`config.mk`:
```
export PLATFORM = ihp-sg13g2
export DESIGN_NAME = control_cmd_getpixel
export DESIGN_NICKNAME = d
export VERILOG_FILES = /design/src/rtl/control_cmd_pkg.sv /design/src/rtl/control_addr_capture.sv /design/src/rtl/control_cmd_getpixel.sv
export SDC_FILE = /design/constraint.sdc
export NUM_CORES = 1
export LEC_CHECK = 0
export BUFFER_PORTS_ARGS = -buffer_cell sg13g2_buf_2
export CORE_MARGIN = 17
export CORE_UTILIZATION = 47
export CTS_BUF_LIST = sg13g2_buf_8
export DETAILED_ROUTE_END_ITERATION = 6
export GPL_ROUTABILITY_DRIVEN = 0
export PLACE_DENSITY = 0.78
export SLEW_MARGIN = 20
export SYNTH_ARGS = -nofsm -noshare
export SYNTH_HDL_FRONTEND = slang
export SYNTH_SLANG_ARGS = --single-unit
```
`constraint.sdc`:
```
create_clock -name clk -period 0.94 [get_ports clk]
set_input_delay 0.188 -clock clk [delete_from_list [all_inputs] [get_ports clk]]
set_output_delay 0.188 -clock clk [all_outputs]
set_load 0.005 [all_outputs]
```
`src/rtl/control_cmd_pkg.sv`:
```
// Shared definitions for the control-stream command parsers (pixel write and
// pixel read-back): FSM state type and small width helpers.
package control_cmd_pkg;

    typedef enum logic [2:0] {
        ROW_CAPTURE    = 3'd0,
        COLUMN_CAPTURE = 3'd1,
        ISSUE_READ     = 3'd2,
        WAIT_READ      = 3'd3,
        SEND_BYTE      = 3'd4,
        DONE           = 3'd5
    } cmd_state_e;

    // Width of a field that must index n items; never narrower than one bit.
    function automatic int safe_width(input int n);
        int w;
        w = $clog2(n);
        return (w < 1) ? 1 : w;
    endfunction

    // Number of stream bytes needed to carry a column address of the given width.
    function automatic int column_bytes(input int bits);
        return (bits + 7) / 8;
    endfunction

endpackage

```
`src/rtl/control_addr_capture.sv`:
```
// Captures a row byte followed by a little-endian multibyte column address
// from the control byte stream. Pulses done on the last column byte.
module control_addr_capture
    import control_cmd_pkg::*;
#(
    parameter int ROW_BITS = 5,
    parameter int COL_BITS = 6
) (
    input  logic                clk,
    input  logic                reset,
    input  logic                enable,
    input  logic [7:0]          data_in,
    input  logic                clear,
    output logic [ROW_BITS-1:0] row,
    output logic [COL_BITS-1:0] column,
    output logic                done
);

    localparam int COL_BYTES = column_bytes(COL_BITS);
    localparam int CNT_W     = safe_width(COL_BYTES);
    localparam int SHIFT_W   = COL_BYTES * 8;

    logic                col_phase_q, col_phase_d;
    logic [CNT_W-1:0]    cnt_q, cnt_d;
    logic [ROW_BITS-1:0] row_q, row_d;
    logic [SHIFT_W-1:0]  col_shift_q, col_shift_d;

    // Bits beyond the address widths are intentionally dropped.
    logic unused_bits;
    assign unused_bits = ^{data_in, col_shift_q};

    // Column bytes enter at the top and shift down, so the first byte lands in the LSB slot.
    always_comb begin
        col_phase_d = col_phase_q;
        cnt_d       = cnt_q;
        row_d       = row_q;
        col_shift_d = col_shift_q;
        done        = 1'b0;
        if (clear) begin
            col_phase_d = 1'b0;
            cnt_d       = '0;
            row_d       = '0;
            col_shift_d = '0;
        end else if (enable) begin
            if (!col_phase_q) begin
                row_d       = data_in[ROW_BITS-1:0];
                cnt_d       = CNT_W'(COL_BYTES - 1);
                col_phase_d = 1'b1;
            end else begin
                col_shift_d = (col_shift_q >> 8) | (SHIFT_W'(data_in) << (SHIFT_W - 8));
                if (cnt_q == '0) begin
                    done        = 1'b1;
                    col_phase_d = 1'b0;
                end else begin
                    cnt_d = cnt_q - 1'b1;
                end
            end
        end
    end

    // Capture registers with asynchronous active-low reset.
    always_ff @(posedge clk or negedge reset) begin
        if (!reset) begin
            col_phase_q <= 1'b0;
            cnt_q       <= '0;
            row_q       <= '0;
            col_shift_q <= '0;
        end else begin
            col_phase_q <= col_phase_d;
            cnt_q       <= cnt_d;
            row_q       <= row_d;
            col_shift_q <= col_shift_d;
        end
    end

    assign row    = row_q;
    assign column = col_shift_q[COL_BITS-1:0];

endmodule

```
`src/rtl/control_cmd_getpixel.sv`:
```
// Pixel read-back command: takes row and column from the control stream,
// reads each byte of the pixel from frame RAM (highest byte index first) and
// hands it to the UART transmitter over a valid/ready handshake.
module control_cmd_getpixel
    import control_cmd_pkg::*;
#(
    parameter int _NUM_ROW_ADDRESS_BITS      = 5,
    parameter int _NUM_COLUMN_ADDRESS_BITS   = 6,
    parameter int BYTES_PER_PIXEL            = 2,
    parameter int _NUM_PIXELCOLORSELECT_BITS = safe_width(BYTES_PER_PIXEL),
    parameter int RAM_READ_LATENCY           = 2
) (
    input  logic                                  clk,
    input  logic                                  reset,
    input  logic                                  enable,
    input  logic [7:0]                            data_in,
    input  logic [7:0]                            ram_data_in,
    input  logic                                  tx_ready,
    output logic [_NUM_ROW_ADDRESS_BITS-1:0]      row,
    output logic [_NUM_COLUMN_ADDRESS_BITS-1:0]   column,
    output logic [_NUM_PIXELCOLORSELECT_BITS-1:0] pixel,
    output logic                                  ram_read_enable,
    output logic [7:0]                            tx_data,
    output logic                                  tx_valid,
    output logic                                  busy,
    output logic                                  done
);

    localparam int PIX_W = _NUM_PIXELCOLORSELECT_BITS;
    localparam int LAT_W = safe_width(RAM_READ_LATENCY);

    cmd_state_e       state_q, state_d;
    logic [PIX_W-1:0] pixel_q, pixel_d;
    logic [LAT_W-1:0] lat_q, lat_d;
    logic [7:0]       tx_data_q, tx_data_d;
    logic             tx_valid_q, tx_valid_d;
    logic             cap_enable, cap_clear, cap_done;

    control_addr_capture #(
        .ROW_BITS (_NUM_ROW_ADDRESS_BITS),
        .COL_BITS (_NUM_COLUMN_ADDRESS_BITS)
    ) u_addr_capture (
        .clk     (clk),
        .reset   (reset),
        .enable  (cap_enable),
        .data_in (data_in),
        .clear   (cap_clear),
        .row     (row),
        .column  (column),
        .done    (cap_done)
    );

    // Next-state logic; stream bytes only reach the address capture in the capture states.
    always_comb begin
        state_d    = state_q;
        pixel_d    = pixel_q;
        lat_d      = lat_q;
        tx_data_d  = tx_data_q;
        tx_valid_d = tx_valid_q;
        cap_enable = 1'b0;
        cap_clear  = 1'b0;
        case (state_q)
            ROW_CAPTURE: begin
                cap_enable = enable;
                if (enable) begin
                    state_d = COLUMN_CAPTURE;
                end
            end
            COLUMN_CAPTURE: begin
                cap_enable = enable;
                if (cap_done) begin
                    pixel_d = PIX_W'(BYTES_PER_PIXEL - 1);
                    state_d = ISSUE_READ;
                end
            end
            ISSUE_READ: begin
                lat_d   = LAT_W'(RAM_READ_LATENCY - 1);
                state_d = WAIT_READ;
            end
            WAIT_READ: begin
                if (lat_q == '0) begin
                    tx_data_d  = ram_data_in;
                    tx_valid_d = 1'b1;
                    state_d    = SEND_BYTE;
                end else begin
                    lat_d = lat_q - 1'b1;
                end
            end
            SEND_BYTE: begin
                if (tx_valid_q && tx_ready) begin
                    tx_valid_d = 1'b0;
                    if (pixel_q == '0) begin
                        state_d = DONE;
                    end else begin
                        pixel_d = pixel_q - 1'b1;
                        state_d = ISSUE_READ;
                    end
                end
            end
            DONE: begin
                cap_clear = 1'b1;
                pixel_d   = '0;
                state_d   = ROW_CAPTURE;
            end
            default: begin
                state_d = ROW_CAPTURE;
            end
        endcase
    end

    // State and datapath registers with asynchronous active-low reset.
    always_ff @(posedge clk or negedge reset) begin
        if (!reset) begin
            state_q    <= ROW_CAPTURE;
            pixel_q    <= '0;
            lat_q      <= '0;
            tx_data_q  <= '0;
            tx_valid_q <= 1'b0;
        end else begin
            state_q    <= state_d;
            pixel_q    <= pixel_d;
            lat_q      <= lat_d;
            tx_data_q  <= tx_data_d;
            tx_valid_q <= tx_valid_d;
        end
    end

    assign pixel           = pixel_q;
    assign tx_data         = tx_data_q;
    assign tx_valid        = tx_valid_q;
    assign ram_read_enable = (state_q == ISSUE_READ);
    assign busy            = (state_q != ROW_CAPTURE);
    assign done            = (state_q == DONE);

endmodule

```
## After elaboration in Yosys (flattened, before gate mapping)

Index checks and enable logic that the tools add are counted.

- $add $sub $neg: 3
- Equal/unequal tests: 10
- Mux-type cells: 35
- Bitwise logic cells: 1
- Reductions and logical operators: 15

Operator list:

| kind | number |
|---|---|
| two-way mux 1 bit | 20 |
| two-way mux 6 bit | 3 |
| two-way mux 3 bit | 5 |
| two-way mux 5 bit | 3 |
| one-hot mux 3 bit (5 select lines) | 1 |
| inequality test 2 bit, second input constant | 5 |
| nonzero test 2 bit | 4 |
| == test 3 x 2 -> 1 bit, second input constant | 2 |
| == test 3 bit, second input constant | 2 |
| AND reduction 2 bit | 3 |
| AND reduction 3 bit | 2 |
| nonzero test 3 bit | 2 |
| one-hot mux 1 bit (2 select lines) | 2 |
| AND reduction 4 bit | 1 |
| == test 3 x 1 -> 1 bit, second input constant | 1 |
| logical NOT 3 bit | 1 |
| one-hot mux 1 bit (3 select lines) | 1 |
| subtractor 1 bit, second input constant | 3 |
| OR reduction 2 bit | 1 |
| logical AND 1 bit | 1 |
| NOT 1 bit | 1 |

- Register bits: 27
- Output and inout bits: 24
- Word-level logic and storage cells: 73

## Logic depth before layout (Yosys ltp)

- Depth after elaboration: 7
- Depth in mapped cells: 6
- Gate-level depth less buffers: 4

## Cells and area by module

Synthesis repeated with hierarchy kept, for this count alone.

- Cell total of the unflattened synthesis: 113
- Area total of the unflattened synthesis: 2324.2 um^2

Modules (own cells, without submodules):

| module | times used | cells an instance | area each (um^2) |
|---|---|---|---|
| control_cmd_getpixel | 1 | 64 | 1211.9 |
| control_addr_capture | 1 | 49 | 1112.2 |

## Least setup slack after synthesis

Ideal clock, no wire load.

- Kind: reg2reg
- From: register state_q[1]
- To: register tx_data_q[0], in the netlist tx_data[0]
- Library setup time: 0.122 ns
- Arrival time: 0.782 ns
- Data required time: 0.818 ns
- Path slack: 0.037 ns
- Stages on the path, launching flop included: 7
- Path buffers: 2
- Cell sequence: dfrbpq_1 -> buf_16 -> inv_1 -> nor2_1 -> and2_1 -> buf_8 -> mux2_1

- Longest elaborated chain between the ends: 2

RTL lines:

| item | line | source |
|---|---|---|
| from (decl) | control_cmd_getpixel.sv:32 | `cmd_state_e state_q, state_d;` |
| from (signal assigned) | control_cmd_getpixel.sv:120 | `state_q <= state_d;` |
| == test 3 x 2 -> 1 bit | control_cmd_getpixel.sv:62 | `case (state_q)` |
| AND reduction 2 bit (no line) | - |  |
| to (signal assigned) | control_cmd_getpixel.sv:123 | `tx_data_q <= tx_data_d;` |
| to (decl) | control_cmd_getpixel.sv:35 | `logic [7:0] tx_data_q, tx_data_d;` |

No other way between the ends.
A chain may end at the register's enable or synchronous reset.

## Worst setup path after layout

- From: register state_q[1]
- To: output ram_read_enable

- Longest elaborated chain between the ends: 1

RTL lines:

| item | line | source |
|---|---|---|
| == test 3 x 2 -> 1 bit | control_cmd_getpixel.sv:131 | `assign ram_read_enable = (state_q == ISSUE_READ);` |
| to (decl) | control_cmd_getpixel.sv:22 | `output logic ram_read_enable,` |

No other way between the ends.

==> results.ini <==
[worst_setup_path]
slowest_stage = dfrbpq_2
path_buf_inv = 2
end_kind = output pin
crit_type = reg2out
worstPathRequired_ps = 750
critPathArrivalTime_ps = 700
cp_slowest_stage_delay_ps = 210
cp_max_fo = 5
start_kind = register
crit_chain = buf_1 -> nand2b_1 -> nor2_2 -> buf_2
cpLargestDelayFamily = flip-flops

[cts]
hold_buffers = 0
cts_tree = done
clk_pin_slew_ps = 30
clk_latency_ps = 140
cts_root_buf = buf_8
cts_buffers = 5
cts.sinks = 26
htreeDepth = 2
clock_path_buffers = 2

[routing]
vias = 1030
post-route-drc-count = 0
drt_iter0_drc = 68
routedWlPerCell_microns = 24.5
wl_microns = 4520
vias_per_cell = 5.60
dr.pass1.iters = 4
metal2Wirelength_microns = 2620
wl_metal4_microns = 106
ant_nets = 0
metal3WireLength_microns = 1790

[yosys]
ys_ff_latch = 26
netlist.area_leader.share_pct = 56.0
avgSynthCellArea_sq_um = 18.6
yosysSeqAreaShare_pct = 56.0
synth_most_common_cell = dfrbpq_1
synth_cells = 122
synth_common_cells = dfrbpq_1, a21oi_1, nand2_1
syn_nets = 142
synth-main-ff-cell = dfrbpq_1
synth.distinct_cells = 24
yosysTopAreaCell = dfrbpq_1
ys_top_cells_by_area = dfrbpq_1, mux2_1, a21oi_1
synth_warnings = 1
syn_area_sq_um = 2280

[floorplan]
initial_utilization_pct = 51.2
dieHeight_microns = 104
die_area_sq_um = 10700
num_io_pins = 44
core_sq_um = 4440
taps = 0
num_rows = 17
die_w_microns = 104

[timing]
finalClockSkew_ps = 2.21
setup_slack_ps = 48.1
tightest_slew_ps = 221
setup_viol = 0
drv_slew = 0
drv_fanout = 0
fin_crit_sh_pct = 94.9
fmax_mhz = 1120
final_hold_viol_count = 0
layout_min_cycle_time_ps = 892
relSlewSlack_pct = 91.2

[run_status]
status = completed

[global_routing]
grt_max_degree = 9
antenna_found_initial = 0
grt_pass1_wl_microns = 6980
grt-ovfl-total = 0
grt_pass1_vias = 1099
grt_use_total_pct = 5.94

[placed_design]
io_buffers = 41
post-place-ws_ps = -30.4
dpl.hpwl_microns = 3550
post_dp_cell_area_sq_um = 2710

[power]
leakage_nw = 119
powerDensity_nw_per_um2 = 1660
peakVddDrop_mv = 9.52
p_total_mw = 4.82

[job]
drv_cap = 0

[layout]
area_growth_pct = 27.4
finalNetCount = 204
antenna_cells = 0
postLayoutCellArea_sq_um = 2900
drive_above_1_share_pct = 35.9

[min_path]
hold_class = in2reg

[layout make-up]
cell class | count | area, sq um
Fill cell | 219 | 1540
Sequential cell | 26 | 1280
Multi-Input combinational cell | 84 | 869
Timing Repair Buffer | 61 | 586
Clock buffer | 5 | 118
Inverter | 6 | 36.3
Clock inverter | 2 | 10.9
[path summary, 6_finish.rpt]
check	endpoint	cells after the start	slack [ps]	start
worst max register to register	state_q[0]	5	70	state_q[1]
max in group asynchronous	tx_data[5]	2	420	reset
worst min register to register	u_addr_capture.row[3]	2	300	u_addr_capture.row[3]
worst min-delay path	u_addr_capture.row[3]	3	230	data_in[3]
min in group asynchronous	u_addr_capture.row[4]	1	240	reset
worst max-delay path	ram_read_enable	4	50	state_q[1]
[flip-flops by register name (all words and copies together), names as in the netlist]
name,flops
lat_q,1
u_addr_capture.col_phase_q,1
pixel,1
tx_valid,1
u_addr_capture.col_shift_q,6
state_q,3
u_addr_capture.row,5
tx_data,8
[cell usage in the layout, fill, tap and decap left out, drive strengths merged]
master  synthesis  routed
nand4           1       1
nor2            7       7
xor2            1       1
nand2b         13      13
inv             6       8
o21ai           5       5
nand3           5       5
a22oi           1       1
nand2          16      16
mux2           10      10
and2            2       2
a21oi          16      16
dfrbpq         26      26
and3            2       2
buf             6      66
nor2b           1       1
a21o            1       1
nor3            3       3
[logic make-up (layout without fill, tap and decap cells)]
group / count (synthesis) / after routing / share of synthesized area, %
AOI/OAI and AO/OA: 23 / 23 / 9.41
buffers and inverters: 12 / 74 / 6.54
muxes: 10 / 10 / 8.05
DFF: 26 / 26 / 56.0
xor gates and xnor gates: 1 / 1 / 0.638
and+or+nand+nor: 50 / 50 / 19.4
[metrics by stage]
stage               utilization [%]  TNS (ps)  cells  hold WS [ps]
floorplan                         -         0    122           285
global placement               60.9         0    174           291
detailed placement             60.9      -185    174           292
CTS                            64.4         0    183           222
global route                   65.3     -15.7    184           227
finish                         65.3         0    184           226
[routing by layer]
layer   part of all wire [%]  vias up  GRT usage [%]
Metal4                   2.3        0              0
Metal5                     0        -              0
Metal1                     -      559              -
Metal3                    40       24           8.49
Metal2                    58      447           16.3
[worst register-to-register path: stages (launching register included)]
cell,delay (ps)
dfrbpq_2,200
buf_1,100
and3_1,90
o21ai_1,80
nand3_1,130
mux2_1,160
[power by group]
part           switching, mW  internal, mW
combinational          0.728         0.952
sequential             0.234          2.24
clock                  0.264         0.399
[what timing repair did]
action	in CTS	in global routing
pin swaps	0	2
resized for setup	5	8
setup buffers	2	1
endpoints found under the setup margin	10	19
Power figures use the tool's default switching activity.
